This design was run with modified .lib files in place of the original ASAP7 PDK's. Gate delays, capacitances and power were changed (see the excerpt below), so these are not the results of the original ASAP7. The PDK's .lef, .gds and wire RC files are unchanged.

### config.mk
export PLATFORM = asap7
export DESIGN_NAME = mux4_rr_arbiter_flat
export DESIGN_NICKNAME = d
export VERILOG_FILES = /design/src/rtl/mux4_rr_arbiter_if.sv /design/src/rtl/mux4_rr_arbiter.sv /design/src/flat_wrapper.sv
export SDC_FILE = /design/constraint.sdc
export NUM_CORES = 1
export LEC_CHECK = 0
export BUFFER_PORTS_ARGS = -buffer_cell BUFx2_ASAP7_75t_R
export CAP_MARGIN = 20
export CORE_UTILIZATION = 53
export CORNER = TC
export DETAILED_ROUTE_END_ITERATION = 12
export HOLD_SLACK_MARGIN = 15.0
export PLACE_DENSITY = 0.87
export SYNTH_ARGS = -nofsm -noshare
export SYNTH_HDL_FRONTEND = slang
export SYNTH_SLANG_ARGS = --single-unit
export TC_NLDM_LIB_FILES = /design/modified/asap7sc7p5t_AO_RVT_TT_nldm_211120.lib /design/modified/asap7sc7p5t_INVBUF_RVT_TT_nldm_220122.lib /design/modified/asap7sc7p5t_OA_RVT_TT_nldm_211120.lib /design/modified/asap7sc7p5t_SIMPLE_RVT_TT_nldm_211120.lib /design/modified/asap7sc7p5t_SEQ_RVT_TT_nldm_220123.lib
### constraint.sdc
# times in ps, capacitances in fF
create_clock -name clk -period 310 [get_ports clk]
set_input_delay 46.5 -clock clk [delete_from_list [all_inputs] [get_ports clk]]
set_output_delay 46.5 -clock clk [all_outputs]
set_load 2 [all_outputs]
### src/rtl/mux4_rr_arbiter_if.sv
// Handshake bundle between four requesters, the arbiter and the sink.
// master = requester/sink side, slave = arbiter side.
interface mux4_rr_arbiter_if #(
  parameter int DW = 8
);
  logic [3:0]    req;
  logic [DW-1:0] din0;
  logic [DW-1:0] din1;
  logic [DW-1:0] din2;
  logic [DW-1:0] din3;
  logic          out_ready;
  logic [3:0]    gnt;
  logic [1:0]    sel;
  logic          out_valid;
  logic [DW-1:0] out_data;
  logic          xfer;

  modport master (
    output req,
    output din0,
    output din1,
    output din2,
    output din3,
    output out_ready,
    input  gnt,
    input  sel,
    input  out_valid,
    input  out_data,
    input  xfer
  );

  modport slave (
    input  req,
    input  din0,
    input  din1,
    input  din2,
    input  din3,
    input  out_ready,
    output gnt,
    output sel,
    output out_valid,
    output out_data,
    output xfer
  );
endinterface

### src/rtl/mux4_rr_arbiter.sv
// Round-robin arbiter driving a shared 4:1 data mux.
// Each grant is bounded to MAX_BURST beats; one idle cycle per release.
module mux4_rr_arbiter #(
  parameter int DW        = 8,
  parameter int MAX_BURST = 4
) (
  input logic              clk,
  input logic              rst,
  mux4_rr_arbiter_if.slave bus
);

  localparam logic [0:0] IDLE = 1'b0;
  localparam logic [0:0] BUSY = 1'b1;
  localparam logic [7:0] LAST = 8'(MAX_BURST - 1);

  logic [0:0]    state;
  logic [3:0]    gnt_q;
  logic [1:0]    sel_q;
  logic [1:0]    ptr_q;
  logic [7:0]    cnt_q;

  logic          found;
  logic [1:0]    win;
  logic [1:0]    idx;
  logic          busy;
  logic          valid;
  logic          xfer;
  logic          last;
  logic          rel;
  logic [DW-1:0] mux_d;

  // Rotating priority scan starting at ptr
  always_comb begin
    found = 1'b0;
    win   = ptr_q;
    idx   = ptr_q;
    for (int k = 0; k < 4; k++) begin
      idx = ptr_q + 2'(k);
      if (!found && bus.req[idx]) begin
        found = 1'b1;
        win   = idx;
      end
    end
  end

  // Data mux steered by the registered select
  always_comb begin
    mux_d = '0;
    case (sel_q)
      2'd0:    mux_d = bus.din0;
      2'd1:    mux_d = bus.din1;
      2'd2:    mux_d = bus.din2;
      default: mux_d = bus.din3;
    endcase
  end

  // Handshake and release conditions
  always_comb begin
    busy  = (state == BUSY);
    valid = busy && bus.req[sel_q];
    xfer  = valid && bus.out_ready;
    last  = xfer && (cnt_q == LAST);
    rel   = busy && (!bus.req[sel_q] || last);
  end

  assign bus.gnt       = gnt_q;
  assign bus.sel       = sel_q;
  assign bus.out_valid = valid;
  assign bus.out_data  = busy ? mux_d : '0;
  assign bus.xfer      = xfer;

  // Grant FSM, burst counter and priority pointer
  always_ff @(posedge clk or posedge rst) begin
    if (rst) begin
      state <= IDLE;
      gnt_q <= '0;
      sel_q <= '0;
      ptr_q <= '0;
      cnt_q <= '0;
    end else begin
      case (state)
        IDLE: begin
          if (found) begin
            state <= BUSY;
            gnt_q <= 4'(1) << win;
            sel_q <= win;
            cnt_q <= '0;
          end
        end
        BUSY: begin
          if (rel) begin
            state <= IDLE;
            gnt_q <= '0;
            cnt_q <= '0;
            ptr_q <= sel_q + 2'd1;
          end else if (xfer) begin
            cnt_q <= cnt_q + 8'd1;
          end
        end
        default: begin
          state <= IDLE;
          gnt_q <= '0;
          cnt_q <= '0;
        end
      endcase
    end
  end

endmodule

### src/flat_wrapper.sv
// flat-port wrapper written by rule: the top's interface ports become plain ports
module mux4_rr_arbiter_flat 
#(
  parameter int DW        = 8,
  parameter int MAX_BURST = 4
)
  (clk, rst, bus_req, bus_din0, bus_din1, bus_din2, bus_din3, bus_out_ready, bus_gnt, bus_sel, bus_out_valid, bus_out_data, bus_xfer);
  mux4_rr_arbiter_if #(.DW(DW)) bus_i ();
  input logic clk;
  input logic rst;
  input wire logic [$bits(bus_i.req)-1:0] bus_req;
  input wire logic [$bits(bus_i.din0)-1:0] bus_din0;
  input wire logic [$bits(bus_i.din1)-1:0] bus_din1;
  input wire logic [$bits(bus_i.din2)-1:0] bus_din2;
  input wire logic [$bits(bus_i.din3)-1:0] bus_din3;
  input wire logic [$bits(bus_i.out_ready)-1:0] bus_out_ready;
  output wire logic [$bits(bus_i.gnt)-1:0] bus_gnt;
  output wire logic [$bits(bus_i.sel)-1:0] bus_sel;
  output wire logic [$bits(bus_i.out_valid)-1:0] bus_out_valid;
  output wire logic [$bits(bus_i.out_data)-1:0] bus_out_data;
  output wire logic [$bits(bus_i.xfer)-1:0] bus_xfer;
  assign bus_i.req = bus_req;
  assign bus_i.din0 = bus_din0;
  assign bus_i.din1 = bus_din1;
  assign bus_i.din2 = bus_din2;
  assign bus_i.din3 = bus_din3;
  assign bus_i.out_ready = bus_out_ready;
  assign bus_gnt = bus_i.gnt;
  assign bus_sel = bus_i.sel;
  assign bus_out_valid = bus_i.out_valid;
  assign bus_out_data = bus_i.out_data;
  assign bus_xfer = bus_i.xfer;
  mux4_rr_arbiter #(.DW(DW), .MAX_BURST(MAX_BURST)) u_core (.clk(clk), .rst(rst), .bus(bus_i));
endmodule
### asap7_excerpts/config.mk
# Some lines of asap7/config.mk
# A value set with ?= is a default, which the design's own settings replace.
export DONT_USE_CELLS          = *x1p*_ASAP7* *xp*_ASAP7*
export DONT_USE_CELLS          += SDF* ICG*
export IO_PLACER_H             ?= M4
export IO_PLACER_V             ?= M5
export MIN_ROUTING_LAYER       ?= M2
export MIN_CLK_ROUTING_LAYER   ?= M4
export MAX_ROUTING_LAYER       ?= M7
### asap7_excerpts/tech.lef
# Some lines of asap7/lef/asap7_tech_1x_201209.lef
LAYER M2
  TYPE ROUTING ;
  DIRECTION HORIZONTAL ;
  WIDTH 0.018 ;
  PITCH 0.045 0.036 ;
END M2
LAYER M3
  TYPE ROUTING ;
  DIRECTION VERTICAL ;
  PITCH 0.036 ;
  WIDTH 0.018 ;
END M3
LAYER M4
  TYPE ROUTING ;
  DIRECTION HORIZONTAL ;
  PITCH 0.048 ;
  WIDTH 0.024 ;
END M4
LAYER M5
  TYPE ROUTING ;
  DIRECTION VERTICAL ;
  PITCH 0.048 ;
  WIDTH 0.024 ;
END M5
LAYER M6
  TYPE ROUTING ;
  DIRECTION HORIZONTAL ;
  PITCH 0.064 ;
  WIDTH 0.032 ;
END M6
LAYER M7
  TYPE ROUTING ;
  DIRECTION VERTICAL ;
  PITCH 0.064 ;
  WIDTH 0.032 ;
  TYPE ROUTING ;
  DIRECTION VERTICAL ;
END M7
# Some lines of asap7/lef/asap7sc7p5t_28_R_1x_220121a.lef
SITE asap7sc7p5t
  CLASS CORE ;
  SIZE 0.054 BY 0.270 ;
END asap7sc7p5t
### asap7_excerpts/setRC.tcl
# Some lines of asap7/setRC.tcl
# Resistance in kohm and capacitance in fF, per um of wire. Final timing uses extracted values instead.
set_layer_rc -layer M2 -resistance 4.62311E-02 -capacitance 1.84542E-01
set_layer_rc -layer M3 -resistance 3.63251E-02 -capacitance 1.53955E-01
set_layer_rc -layer M4 -resistance 2.03083E-02 -capacitance 1.89434E-01
set_layer_rc -layer M5 -resistance 1.93005E-02 -capacitance 1.71593E-01
set_layer_rc -layer M6 -resistance 1.18619E-02 -capacitance 1.76146E-01
set_layer_rc -layer M7 -resistance 1.25311E-02 -capacitance 1.47030E-01
set_wire_rc -signal -resistance 3.23151E-02 -capacitance 1.73323E-01
set_wire_rc -clock -resistance 5.13971E-02 -capacitance 1.44549E-01
### asap7_excerpts/modified/cells.lib
/* Modified .lib (not the original ASAP7 values) */
/* An excerpt, not the whole library; the values are the modified ones that the flow read. It holds,
   for a selection of cell families, the type with the most instances after synthesis of the first
   run. It also covers part of the worst setup path after synthesis of the first run. Delay tables
   are given for some arcs of that path, cut to the rows and columns near its slews and loads.
   Further tables are examples, with their first few index points only. All files have the units and
   conditions of the first. Everything else is left out. */
/* /design/modified/asap7sc7p5t_AO_RVT_TT_nldm_211120.lib (modified) */
library (asap7sc7p5t_AO_RVT_TT_nldm_211120) {
  delay_model : table_lookup;
  capacitive_load_unit (1,ff);
  leakage_power_unit : "1pW";
  time_unit : "1ps";
  voltage_unit : "1V";
  nom_voltage : 0.7;
  lu_table_template (delay_template_7x7_x1) {
    variable_1 : input_net_transition;
    variable_2 : total_output_net_capacitance;
  }
  power_lut_template (power_template_7x7_x1) {
    variable_1 : input_transition_time;
    variable_2 : total_output_net_capacitance;
  }
  cell (AO21x1_ASAP7_75t_R) {
    area : 0.08748;
    leakage_power () {
      value : 180.786;
    }
    pin (Y) {
      direction : output;
      function : "(A1 * A2) + (B)";
      timing () {
        related_pin : "A1";
        timing_sense : positive_unate;
        timing_type : combinational;
        cell_fall (delay_template_7x7_x1) {
          index_1 ("10, 20, 40, 80");
          index_2 ("0.72, 1.44");
          values ( \
            "17.3582, 19.8524", \
            "20.0304, 22.5149", \
            "24.5341, 27.1032", \
            "30.6888, 33.3668" \
          );
        }
      }
      internal_power () {
        related_pin : "B";
        when : "(!A1 * !A2)";
        rise_power (power_template_7x7_x1) {
          index_1 ("5, 10");
          index_2 ("0.72, 1.44");
          values ( \
            "0.0768147, 0.0798958", \
            "0.0736531, 0.0765601" \
          );
        }
      }
    }
    pin (A1) {
      direction : input;
      capacitance : 0.717272;
    }
    pin (A2) {
      direction : input;
      capacitance : 0.735326;
    }
    pin (B) {
      direction : input;
      capacitance : 0.736251;
    }
  }
}
/* /design/modified/asap7sc7p5t_INVBUF_RVT_TT_nldm_220122.lib (modified) */
library (asap7sc7p5t_INVBUF_RVT_TT_nldm_211120) {
  lu_table_template (delay_template_7x7_x1) {
    variable_1 : input_net_transition;
    variable_2 : total_output_net_capacitance;
  }
  cell (BUFx2_ASAP7_75t_R) {
    area : 0.0729;
    leakage_power () {
      value : 248.295;
    }
    pin (Y) {
      direction : output;
      function : "A";
      timing () {
        related_pin : "A";
        timing_sense : positive_unate;
        timing_type : combinational;
        cell_fall (delay_template_7x7_x1) {
          index_1 ("20, 40");
          index_2 ("5.76, 11.52");
          values ( \
            "28.4938, 37.1986", \
            "34.4481, 43.0968" \
          );
        }
      }
    }
    pin (A) {
      direction : input;
      capacitance : 0.560993;
    }
  }
  cell (INVx1_ASAP7_75t_R) {
    area : 0.04374;
    leakage_power () {
      value : 96.6901;
    }
    pin (Y) {
      direction : output;
      function : "!A";
      timing () {
        related_pin : "A";
        timing_sense : negative_unate;
        timing_type : combinational;
        cell_fall (delay_template_7x7_x1) {
          index_1 ("20, 40");
          index_2 ("2.88, 5.76, 11.52");
          values ( \
            "19.8738, 29.9128, 50.1109", \
            "26.5499, 37.8529, 57.9474" \
          );
        }
      }
    }
    pin (A) {
      direction : input;
      capacitance : 0.812106;
    }
  }
}
/* /design/modified/asap7sc7p5t_OA_RVT_TT_nldm_211120.lib (modified) */
library (asap7sc7p5t_OA_RVT_TT_nldm_211120) {
  lu_table_template (delay_template_7x7_x1) {
    variable_1 : input_net_transition;
    variable_2 : total_output_net_capacitance;
  }
  cell (OA211x2_ASAP7_75t_R) {
    area : 0.11664;
    leakage_power () {
      value : 337.49;
    }
    pin (Y) {
      direction : output;
      function : "(A1 * B * C) + (A2 * B * C)";
      timing () {
        related_pin : "A2";
        timing_sense : positive_unate;
        timing_type : combinational;
        cell_fall (delay_template_7x7_x1) {
          index_1 ("5, 10, 20");
          index_2 ("1.44, 2.88");
          values ( \
            "28.402, 31.9754", \
            "29.5983, 33.161", \
            "32.2142, 35.7729" \
          );
        }
      }
    }
    pin (A1) {
      direction : input;
      capacitance : 0.53202;
    }
    pin (A2) {
      direction : input;
      capacitance : 0.56343;
    }
    pin (B) {
      direction : input;
      capacitance : 0.429255;
    }
    pin (C) {
      direction : input;
      capacitance : 0.440855;
    }
  }
}
/* /design/modified/asap7sc7p5t_SIMPLE_RVT_TT_nldm_211120.lib (modified) */
library (asap7sc7p5t_SIMPLE_RVT_TT_nldm_211120) {
  lu_table_template (delay_template_7x7_x1) {
    variable_1 : input_net_transition;
    variable_2 : total_output_net_capacitance;
  }
  power_lut_template (power_template_7x7_x1) {
    variable_1 : input_transition_time;
    variable_2 : total_output_net_capacitance;
  }
  cell (AND2x2_ASAP7_75t_R) {
    area : 0.08748;
    leakage_power () {
      value : 293.581;
    }
    pin (Y) {
      direction : output;
      function : "(A * B)";
      timing () {
        related_pin : "A";
        timing_sense : positive_unate;
        timing_type : combinational;
        cell_rise (delay_template_7x7_x1) {
          index_1 ("5, 10, 20");
          index_2 ("1.44, 2.88");
          values ( \
            "21.9762, 26.0286", \
            "23.3461, 27.3862", \
            "25.9569, 29.9901" \
          );
        }
      }
      internal_power () {
        related_pin : "B";
        rise_power (power_template_7x7_x1) {
          index_1 ("5, 10, 20");
          index_2 ("1.44, 2.88");
          values ( \
            "0.119066, 0.124456", \
            "0.116766, 0.122097", \
            "0.112624, 0.115718" \
          );
        }
      }
    }
    pin (A) {
      direction : input;
      capacitance : 0.546158;
    }
    pin (B) {
      direction : input;
      capacitance : 0.594744;
    }
  }
  cell (NAND2x1_ASAP7_75t_R) {
    area : 0.08748;
    leakage_power () {
      value : 121.343;
    }
    pin (Y) {
      direction : output;
      function : "(!A) + (!B)";
      timing () {
        related_pin : "A";
        timing_sense : negative_unate;
        timing_type : combinational;
        cell_rise (delay_template_7x7_x1) {
          index_1 ("5, 10, 20");
          index_2 ("0.72, 1.44, 2.88");
          values ( \
            "13.1789, 16.9435, 24.286", \
            "15.3575, 19.2456, 26.5636", \
            "20.0034, 23.8182, 31.2269" \
          );
        }
      }
    }
    pin (A) {
      direction : input;
      capacitance : 1.33675;
    }
    pin (B) {
      direction : input;
      capacitance : 1.33695;
    }
  }
  cell (NOR2x1_ASAP7_75t_R) {
    area : 0.08748;
    leakage_power () {
      value : 162.484;
    }
    pin (Y) {
      direction : output;
      function : "(!A * !B)";
      timing () {
        related_pin : "A";
        timing_sense : negative_unate;
        timing_type : combinational;
        cell_rise (delay_template_7x7_x1) {
          index_1 ("5, 10, 20");
          index_2 ("0.72, 1.44");
          values ( \
            "8.73638, 11.3774", \
            "10.1517, 12.8136", \
            "12.3989, 15.3609" \
          );
        }
      }
    }
    pin (A) {
      direction : input;
      capacitance : 1.4019;
    }
    pin (B) {
      direction : input;
      capacitance : 1.42405;
    }
  }
  cell (OR2x2_ASAP7_75t_R) {
    area : 0.08748;
    leakage_power () {
      value : 174.216;
    }
    pin (Y) {
      direction : output;
      function : "(A) + (B)";
      timing () {
        related_pin : "A";
        timing_sense : positive_unate;
        timing_type : combinational;
        cell_rise (delay_template_7x7_x1) {
          index_1 ("5, 10, 20");
          index_2 ("1.44, 2.88, 5.76");
          values ( \
            "19.6246, 23.203, 29.6043", \
            "21.4958, 25.0911, 31.4954", \
            "25.0675, 28.6164, 35.018" \
          );
        }
      }
    }
    pin (A) {
      direction : input;
      capacitance : 0.562456;
    }
    pin (B) {
      direction : input;
      capacitance : 0.578048;
    }
  }
  cell (TIEHIx1_ASAP7_75t_R) {
    area : 0.04374;
    leakage_power () {
      value : 2.01672;
    }
    pin (H) {
      direction : output;
      function : "1";
    }
  }
  cell (XNOR2x2_ASAP7_75t_R) {
    area : 0.16038;
    leakage_power () {
      value : 584.246;
    }
    pin (Y) {
      direction : output;
      function : "(A * B) + (!A * !B)";
      timing () {
        related_pin : "A";
        timing_sense : positive_unate;
        timing_type : combinational;
        when : "B";
        cell_rise (delay_template_7x7_x1) {
          index_1 ("5, 10");
          index_2 ("1.44, 2.88, 5.76");
          values ( \
            "17.6518, 20.6308, 25.7467", \
            "18.5825, 21.5612, 26.6781" \
          );
        }
      }
    }
    pin (A) {
      direction : input;
      capacitance : 1.15746;
    }
    pin (B) {
      direction : input;
      capacitance : 1.11901;
    }
  }
}
/* /design/modified/asap7sc7p5t_SEQ_RVT_TT_nldm_220123.lib (modified) */
library (asap7sc7p5t_SEQ_RVT_TT_nldm_220123) {
  lu_table_template (delay_template_7x7) {
    variable_1 : input_net_transition;
    variable_2 : total_output_net_capacitance;
  }
  power_lut_template (passive_power_template_7x1) {
    variable_1 : input_transition_time;
  }
  cell (DFFASRHQNx1_ASAP7_75t_R) {
    area : 0.37908;
    leakage_power () {
      value : 614.622;
    }
    pin (QN) {
      direction : output;
      function : "IQN";
      timing () {
        related_pin : "CLK";
        timing_sense : non_unate;
        timing_type : rising_edge;
        cell_rise (delay_template_7x7) {
          index_1 ("5, 10");
          index_2 ("0.72, 1.44, 2.88");
          values ( \
            "65.1332, 71.7202, 82.552", \
            "67.3236, 73.9084, 84.7476" \
          );
        }
      }
    }
    pin (CLK) {
      direction : input;
      capacitance : 0.425867;
      internal_power () {
        when : "(!D * !RESETN * !SETN * !QN)";
        rise_power (passive_power_template_7x1) {
          index_1 ("5, 10, 20");
          values ( \
            "0.176229, 0.174311, 0.17109" \
          );
        }
      }
    }
    pin (D) {
      direction : input;
      capacitance : 0.516745;
    }
    pin (RESETN) {
      direction : input;
      capacitance : 0.680607;
    }
    pin (SETN) {
      direction : input;
      capacitance : 0.993094;
    }
    ff (IQN,IQNN) {
      clear : "!SETN";
      clocked_on : "CLK";
      next_state : "!D";
      preset : "!RESETN";
    }
  }
}
(results with the modified .lib)
After elaboration in Yosys (flattened, before gate mapping)
Index checks and enable logic that the tools add are counted.

Register bits after elaboration: 17. Bits of input ports: 39. Output and inout bits: 16. Logic and storage cells: 69.

Add/sub/neg operators: 5. Order comparisons: 5. Equal/unequal tests: 6. Shifts and indexed selects: 1. Muxes and demuxes: 29. Bitwise gates (word level): 1. Reductions and logical operators: 17.

Operators with widths (number): 8-bit two-way mux (4); 8-bit one-hot mux with 3 select lines (1); 8-bit one-hot mux with 2 select lines (1); 2-bit by 3-bit less-than comparator with 1-bit output (second input constant) (5); 1-bit two-way mux (11); 1-bit binary-select mux with 2-bit select (5); 8-bit by 1-bit adder with 8-bit output (second input constant) (1); 8-bit by 2-bit == test with 1-bit output (second input constant) (1); 4-bit two-way mux (2); 4-bit one-hot mux with 2 select lines (1); 2-bit AND reduction (4); 1-bit logical AND (7); 2-bit two-way mux (3); 2-bit by 1-bit adder with 2-bit output (second input constant) (2); 2-bit adder (second input constant) (2); 1-bit logical NOT (4); 1-bit by 2-bit left shift with 4-bit output (first input constant) (1); 3-bit inequality test (second input constant) (1); 2-bit by 1-bit == test with 1-bit output (second input constant) (1); 2-bit == test (second input constant) (1); 2-bit logical NOT (1); 2-bit by 1-bit inequality test with 1-bit output (second input constant) (1); 2-bit inequality test (second input constant) (1); 1-bit one-hot mux with 2 select lines (1); 2 further kinds (2).

Logic depth before layout (Yosys ltp)
Gate-level depths: netlist of the first run.

Depth in word-level cells: 15. Depth in mapped cells: 7. Gate-level depth less buffers: 5.

Worst setup path after synthesis of the first run
No wires, ideal clock.

Path kind: reg-to-output. Start: register u_core.sel_q[1], in the netlist u_core.bus.sel[1]. End: output bus_out_data[0]. Data arrival time: 238.2 ps. Data required time: 263.5 ps. Path slack: 25.3 ps. Cell stages (with the launch flop): 7. Buffers on the path: 3. Cell sequence: DFFASRHQNx1 -> BUFx2 -> INVx1 -> BUFx2 -> BUFx2 -> AO21x1 -> OA211x2.

Word-level cells in the longest chain between the ends: 3. Elaborated cells on any way between the ends: 5. Classes of those cells: eq/ne (2); mux (2); reduce/logical (1).

Ends and longest elaborated chain: from (decl) (line mux4_rr_arbiter.sv:18) `logic [1:0] sel_q;`; from (signal assigned) (line mux4_rr_arbiter.sv:86) `sel_q <= win;`; 2-bit == test, or another cell as far along (line mux4_rr_arbiter.sv:49) `case (sel_q)`; 8-bit one-hot mux with 3 select lines * (line mux4_rr_arbiter.sv:49); 8-bit two-way mux * (line mux4_rr_arbiter.sv:69) `assign bus.out_data = busy ? mux_d : '0;`; to (decl) (line flat_wrapper.sv:20) `output wire logic [$bits(bus_i.out_data)-1:0] bus_out_data;`.

Mark *: on every way between the ends. The rest lies on a longest branch, timed or not.

Final worst setup path of the first run
Start: register u_core.sel_q[1], in the netlist u_core.bus.sel[1]. End: output bus_out_data[4].

Same word-level chain as after synthesis.

Cells and area after synthesis of the first run, for the excerpt's cell types
Cells by type: AO21x1 (number 25, area of all instances 2.187 sq um); AND2x2 (number 24, area of all instances 2.100 sq um); INVx1 (number 24, area of all instances 1.050 sq um); DFFASRHQNx1 (number 17, area of all instances 6.444 sq um); OR2x2 (number 9, area of all instances 0.787 sq um); OA211x2 (number 8, area of all instances 0.933 sq um); NOR2x1 (number 8, area of all instances 0.700 sq um); BUFx2 (number 7, area of all instances 0.510 sq um); NAND2x1 (number 4, area of all instances 0.350 sq um); XNOR2x2 (number 2, area of all instances 0.321 sq um); TIEHIx1 (number 1, area of all instances 0.044 sq um); types not in the excerpt (25) (number 57, area of all instances 7.173 sq um); total (number 186, area of all instances 22.599 sq um).

Cell delays on the worst setup path before layout of the first run
No wires, ideal clock.

Path kind: reg-to-output. Clock arrival at the launching flip-flop: 0.0 ps.

Arcs: DFFASRHQNx1 (timing arc CLK to QN, edge in and out rise to rise, slew at the input 0.0 ps, fanout 2, load capacitance 1.11 fF, arc delay 66.5 ps, arrival at the output 66.5 ps); BUFx2 (timing arc A to Y, edge in and out rise to rise, slew at the input 29.2 ps, fanout 10, load capacitance 5.74 fF, arc delay 30.3 ps, arrival at the output 96.8 ps); INVx1 (timing arc A to Y, edge in and out rise to fall, slew at the input 25.9 ps, fanout 4, load capacitance 3.03 fF, arc delay 22.4 ps, arrival at the output 119.2 ps); BUFx2 (timing arc A to Y, edge in and out fall to fall, slew at the input 27.3 ps, fanout 10, load capacitance 7.27 fF, arc delay 33.0 ps, arrival at the output 152.1 ps); BUFx2 (timing arc A to Y, edge in and out fall to fall, slew at the input 25.6 ps, fanout 10, load capacitance 8.39 fF, arc delay 34.1 ps, arrival at the output 186.3 ps); AO21x1 (timing arc A1 to Y, edge in and out fall to fall, slew at the input 28.8 ps, fanout 1, load capacitance 0.56 fF, arc delay 21.5 ps, arrival at the output 207.8 ps); OA211x2 (timing arc A2 to Y, edge in and out fall to fall, slew at the input 7.6 ps, fanout 1, load capacitance 2.00 fF, arc delay 30.4 ps, arrival at the output 238.2 ps).

Data arrival time: 238.2 ps. Data required time: 263.5 ps. Path slack: 25.3 ps.

(results with the modified .lib)
==> flow_summary.yaml, run 1 <==
grt:
  grt_pass1_wl_um: 865
  first_global_vias: 1947
  grt_start_max_net_pins: 18
  grt.total_usage_pct: 9.60
  overflow: 0
route:
  vias: 2074
  wl_per_cell_um: 1.75
  post-route-drc-count: 0
  drtAntennaViolNets: 0
  drtIter0Drc: 59
  routed_wirelength_um: 566
  viasPerCell: 6.40
  dr.pass1.iters: 4
power:
  ir_drop_uv: 6430
  p_leak_uw: 0.0475
  total_power_uw: 581
  powerDensity_nw_per_um2: 18600
floorplan:
  ioPinCount: 55
  rows: 23
  fp.dieH_um: 8.53
  start_util_pct: 56.2
  core-area_um2: 40.2
  die_w_um: 8.53
  die_area_um2: 72.7
worst_setup_path:
  crit_end: "bus_out_data[4]"
  path_cells: "BUFx3 -> BUFx6f -> AND2x4 -> AO21x1 -> OR2x2 -> OA211x2 -> BUFx6f"
  startpoint: "u_core.bus.sel[1]$_DFFE_PP0P_"
  cp_slowest_stage_delay_ps: 91
  crit_family: "flip-flops"
  crit_required_ps: 264
  crit_fanout: 5
  crit_slowest_cell: "DFFASRHQNx1"
  worstSetupPathDepth: 7
  reg2reg_slack_ps: 13
  reg2reg_depth: 9
  crit_type: "flip-flop to output pin"
  r2r-start: "u_core.bus.sel[1]$_DFFE_PP0P_"
  r2r_end: "u_core.bus.gnt[0]$_DFFE_PP0P_"
  cp_common_cell: "BUFx6f"
  arrival_ps: 291
  cp-start-kind: "flip-flop"
  end_kind: "output pin"
  crit_buf_inv: 3
clock_tree:
  clk_pin_slew_ps: 29
  cts.sinks: 17
  cts_hold_buf: 0
  htree_levels: 1
  cts_max_path_buffers: 2
  cts_tree: "built"
  clk_latency_ps: 41
  cts-buffers-inserted: 3
  root_buffer: "BUFx2"
logic_synthesis:
  yosysSeqAreaShare_pct: 28.5
  yosysTopAreaCellShare_pct: 28.5
  ys_top_cells_by_area: "DFFASRHQNx1 (29%), AO21x1 (9.7%), AND2x2 (9.3%)"
  syn_avg_cell_area_um2: 0.122
  synth-seq-cells: 17
  synth.distinct_cells: 36
  yosys.area.top_type: "DFFASRHQNx1"
  synth_area_um2: 22.6
  ys.warnings.count: 1
  netlist_instances: 186
sta:
  post-route-min-period_ps: 337
  slew_viol_final: 0
  finalCritPeriodShare_pct: 109
  rsz0062_at_grt: "true"
  setup_ws_ps: -27.3
  finalClockSkew_ps: 3.41
  worstMarginPinSlew_ps: 146
  maxSlewHeadroom_pct: 54.5
  hold_viol: 0
  setup_viol: 10
  hold_ws_ps: 23.6
  fmax_mhz: 2970
placement:
  dp_hpwl_um: 398
  place_congestion: 0.495
  placed_area_um2: 28.6
  portBuffers: 54
  place_ws_ps: 16.0
run_status:
  status: "finished with violations"
  violations: "negative setup slack"
final_layout:
  drive_gt1_share_pct: 53.2
  final_util_pct: 77.6
  antenna_cells: 0
  areaGrowthSynthToFinish_pct: 38.3
  final_cell_area_um2: 31.2
  nets: 318
  layout_commonest_cell: "BUFx2"
  layout_common_cells: "BUFx2 (48), BUFx3 (34), AO21x1 (25)"
  fillCellCount: 196
min_path:
  min_path_type: "primary input to async pin"
run:
  maxCapViolCount: 0
-- layout make-up --
class	count	area [um^2]	share of cell area, %
clock buffer	4	0.423	1.35
inverter	24	1.05	3.36
multi-input combinational	130	14.0	44.7
sequential	17	6.44	20.6
tap	46	1.34	4.29
tie	17	0.744	2.38
timing repair buffer	86	7.28	23.3
-- layer usage --
| layer | up-vias | routed length, um | share of wire (%) | track usage [%] |
|---|---|---|---|---|
| M1 | 817 | - | - | - |
| M2 | 1054 | 176 | 31 | 20.6 |
| M3 | 169 | 279 | 49 | 19.2 |
| M4 | 34 | 82 | 14 | 3.55 |
| M5 | 0 | 29 | 5.1 | 3.60 |
| M6 | 0 | 0 | 0 | 0 |
| M7 | - | 0 | 0 | 0 |
-- cell usage after synthesis (all sizes together) --
master      n
AO21       25
AND2       24
INV        24
DFFASRHQN  17
BUF        14
NOR2        9
OR2         9
OA211       8
AND4        6
AND3        5
AO221       5
NAND2       5
OAI22       5
AO32        4
AOI21       4
OA21        4
OR3         3
AO22        2
AO31        2
AOI211      2
OR4         2
XNOR2       2
AND5        1
OA22        1
OA31        1
OR5         1
TIEHI       1
-- power breakdown --
| group | switching (uW) | internal (uW) |
|---|---|---|
| Clock | 21.4 | 27.7 |
| Sequential | 17.9 | 51.6 |
| Combinational | 216 | 247 |
-- worst reg2reg max path, stage by stage, from the launching register on --
cell and delay (ps):
DFFASRHQNx1 91, INVx1 27, BUFx6f 23, AO21x1 20, AO22x2 24, BUFx6f 19
BUFx3 16, BUFx3 16, AOI21x1 20, OAI22x1 17
-- per-stage QoR --
stage          TNS, ps  std cells
3_3_place_gp         0        303
4_1_cts           -177        318
6_report          -220        324
2_1_floorplan        0        202
5_1_grt           -273        324
3_5_place_dp         0        303
-- timing repair --
action	CTS	global route
setup endpoints to repair	10	10
setup buffers	10	7
cloned	1	0
gates resized for setup	21	3
pin swaps	1	3
-- worst min path at each step --
| stage | cells past startpoint | slack [ps] | end |
|---|---|---|---|
| 6_report | 2 | 24 | u_core.bus.sel[0]$_DFFE_PP0P_ |
| 2_1_floorplan | 1 | 51 | u_core.bus.gnt[0]$_DFFE_PP0P_ |
| 4_1_cts | 2 | 25 | u_core.bus.gnt[0]$_DFFE_PP0P_ |
| 3_3_place_gp | 1 | 71 | u_core.bus.gnt[3]$_DFFE_PP0P_ |
| 3_5_place_dp | 1 | 71 | u_core.bus.gnt[3]$_DFFE_PP0P_ |
| 5_1_grt | 2 | 28 | u_core.busy$_DFF_PP0_ |
-- sequential cells by signal, indices dropped and copies added (netlist names) --
register        count
u_core.bus.gnt      4
u_core.busy         1
u_core.ptr_q        2
u_core.bus.sel      2
u_core.cnt_q        8
-- logic make-up after synthesis --
family                    share of synthesized area (%)
buffers and inverters                              10.5
other                                             0.194
xor gates and xnor gates                           1.42
DFF                                                28.5
AOI/OAI and AO/OA                                  32.7
and+or+nand+nor                                    26.6
Power figures use the tool's default switching activity.
==> run 2: changes to the inputs <==
--- a/config.mk
+++ b/config.mk
@@ -7,11 +7,12 @@
 export LEC_CHECK = 0
 export BUFFER_PORTS_ARGS = -buffer_cell BUFx2_ASAP7_75t_R
 export CAP_MARGIN = 20
-export CORE_UTILIZATION = 53
+export CORE_UTILIZATION = 44
 export CORNER = TC
+export CTS_BUF_LIST = BUFx16f_ASAP7_75t_R
 export DETAILED_ROUTE_END_ITERATION = 12
 export HOLD_SLACK_MARGIN = 15.0
-export PLACE_DENSITY = 0.87
+export PLACE_DENSITY = 0.76
 export SYNTH_ARGS = -nofsm -noshare
 export SYNTH_HDL_FRONTEND = slang
 export SYNTH_SLANG_ARGS = --single-unit
==> constraint.sdc (replaced) <==
# times in ps, capacitances in fF
create_clock -name clk -period 420 [get_ports clk]
set_input_delay 63 -clock clk [delete_from_list [all_inputs] [get_ports clk]]
set_output_delay 63 -clock clk [all_outputs]
set_load 2 [all_outputs]
(results with the modified .lib)
==> flow_summary.yaml, run 2 (same netlist as run 1, synthesis figures left out) <==
floorplan:
  core-area_um2: 50.0
  ioPinCount: 55
  start_util_pct: 45.2
  die_w_um: 9.17
  die_area_um2: 84.0
  fp.dieH_um: 9.17
  rows: 26
final_layout:
  largest_reg_flops: 8
  layout_common_cells: "BUFx2 (54), INVx1 (25), AO21x1 (25)"
  final_util_pct: 57.5
  layout_commonest_cell: "BUFx2"
  final-seq-area_um2: 6.44
  nets: 290
  stdcell_count: 302
  multiInputGateArea_um2: 13.7
  drive_gt1_share_pct: 47.6
  fillCellCount: 272
  areaGrowthSynthToFinish_pct: 27.4
  antenna_cells: 0
  regMostFlops: "u_core.cnt_q"
clock_tree:
  cts_tree: "built"
  cts_resized: 0
  htree_levels: 1
  cts_max_path_buffers: 2
  root_buffer: "BUFx16f"
  clk_pin_slew_ps: 9
  post_cts.repair.setup_buffers: 0
  cts.sinks: 17
  cts_hold_buf: 0
  clk_latency_ps: 32
  cts-buffers-inserted: 3
power:
  total_power_uw: 383
  p_leak_uw: 0.0398
  powerDensity_nw_per_um2: 13300
  ir_drop_uv: 3780
worst_setup_path:
  crit_fanout: 14
  cp-start-kind: "flip-flop"
  end_kind: "output pin"
  reg2reg_slack_ps: 113
  r2r-start: "u_core.busy$_DFF_PP0_"
  arrival_ps: 301
  r2r_end: "u_core.cnt_q[7]$_DFFE_PP0P_"
  crit_required_ps: 357
  reg2reg_depth: 6
  crit_type: "flip-flop to output pin"
placement:
  dp_hpwl_um: 370
  dp.cells: 298
  portBuffers: 54
  place_congestion: 0.522
  place_ws_ps: 92.4
grt:
  grt.total_usage_pct: 7.18
  grt_start_max_net_pins: 20
  grt_pass1_wl_um: 808
  first_global_vias: 1853
  overflow: 0
route:
  dr.pass1.iters: 4
  routed_wirelength_um: 480
  drtAntennaViolNets: 0
  vias: 1924
  viasPerCell: 6.37
  post-route-drc-count: 0
  drtIter0Drc: 39
  wl_per_cell_um: 1.59
run:
  maxCapViolCount: 0
sta:
  finalClockSkew_ps: 1.45
  worstMarginPinSlew_ps: 150
  setup_ws_ps: 55.9
  finalCritPeriodShare_pct: 86.7
  tns_ps: 0
  rsz0062_at_grt: "false"
  maxSlewHeadroom_pct: 53.1
  hold_viol: 0
  fmax_mhz: 2750
  post-route-min-period_ps: 364
  setup_viol: 0
  slew_viol_final: 0
min_path:
  min_path_type: "primary input to async pin"
run_status:
  status: "finished, final reports clean"
run 2: cell count changes in the layout (fill, tap and decap cells not counted), sizes merged:
| cell | delta |
|---|---|
| INV | +1 |
| BUF | -29 |
run 2: power breakdown:
| group | internal [uW] | leakage (uW) | total (uW) | switching (uW) |
|---|---|---|---|---|
| Clock | 58.9 | 0.00284 | 79.0 | 20.0 |
| Combinational | 112 | 0.0312 | 247 | 134 |
| Sequential | 38.7 | 0.00569 | 57.1 | 18.5 |
| Total | 210 | 0.0398 | 383 | 173 |
run 2: final cells by class:
cell class	instances	share of cell area (%)
Inverter	24	3.65
Clock buffer	3	3.34
Clock inverter	1	0.152
Tie cell	17	2.58
Sequential cell	17	22.4
Tap cell	52	5.27
Timing Repair Buffer	58	14.9
Multi-Input combinational cell	130	47.7
run 2: worst max-delay path by stage:
stage / start / end / slack (ps) / cells after the start
after floorplan: u_core.bus.sel[1]$_DFFE_PP0P_ / bus_out_data[0] / 119 / 6
after global placement: u_core.busy$_DFF_PP0_ / bus_xfer / 95 / 6
after detailed placement: u_core.busy$_DFF_PP0_ / bus_xfer / 92 / 6
after CTS: u_core.busy$_DFF_PP0_ / bus_xfer / 58 / 6
after global routing: u_core.busy$_DFF_PP0_ / bus_xfer / 50 / 6
final: u_core.busy$_DFF_PP0_ / bus_xfer / 56 / 6
run 2: stage by stage:
step	area [um^2]	hold WS (ps)
after global placement	27.8	70.8
after CTS	28.8	58.3
final	28.8	55.1
after floorplan	23.3	67.6
after detailed placement	27.8	71.7
after global routing	28.8	60.4
run 2: critical path, cell delays in order (launching register included):
cell and delay, ps:
DFFASRHQNx1 101, INVx1 21, BUFx3 27, AND2x2 25, AO22x2 39, AND2x2 33, BUFx2 18
run 2: metal layers:
layer | GRT usage (%) | wire length (um) | part of all wire, % | up-vias
M4 | 2.01 | 28 | 5.8 | 48
M1 | - | - | - | 761
M2 | 14.4 | 167 | 35 | 1009
M7 | 0 | 0 | 0 | -
M5 | 3.05 | 37 | 7.7 | 0
M3 | 15.2 | 247 | 51 | 106
M6 | 0 | 0 | 0 | 0
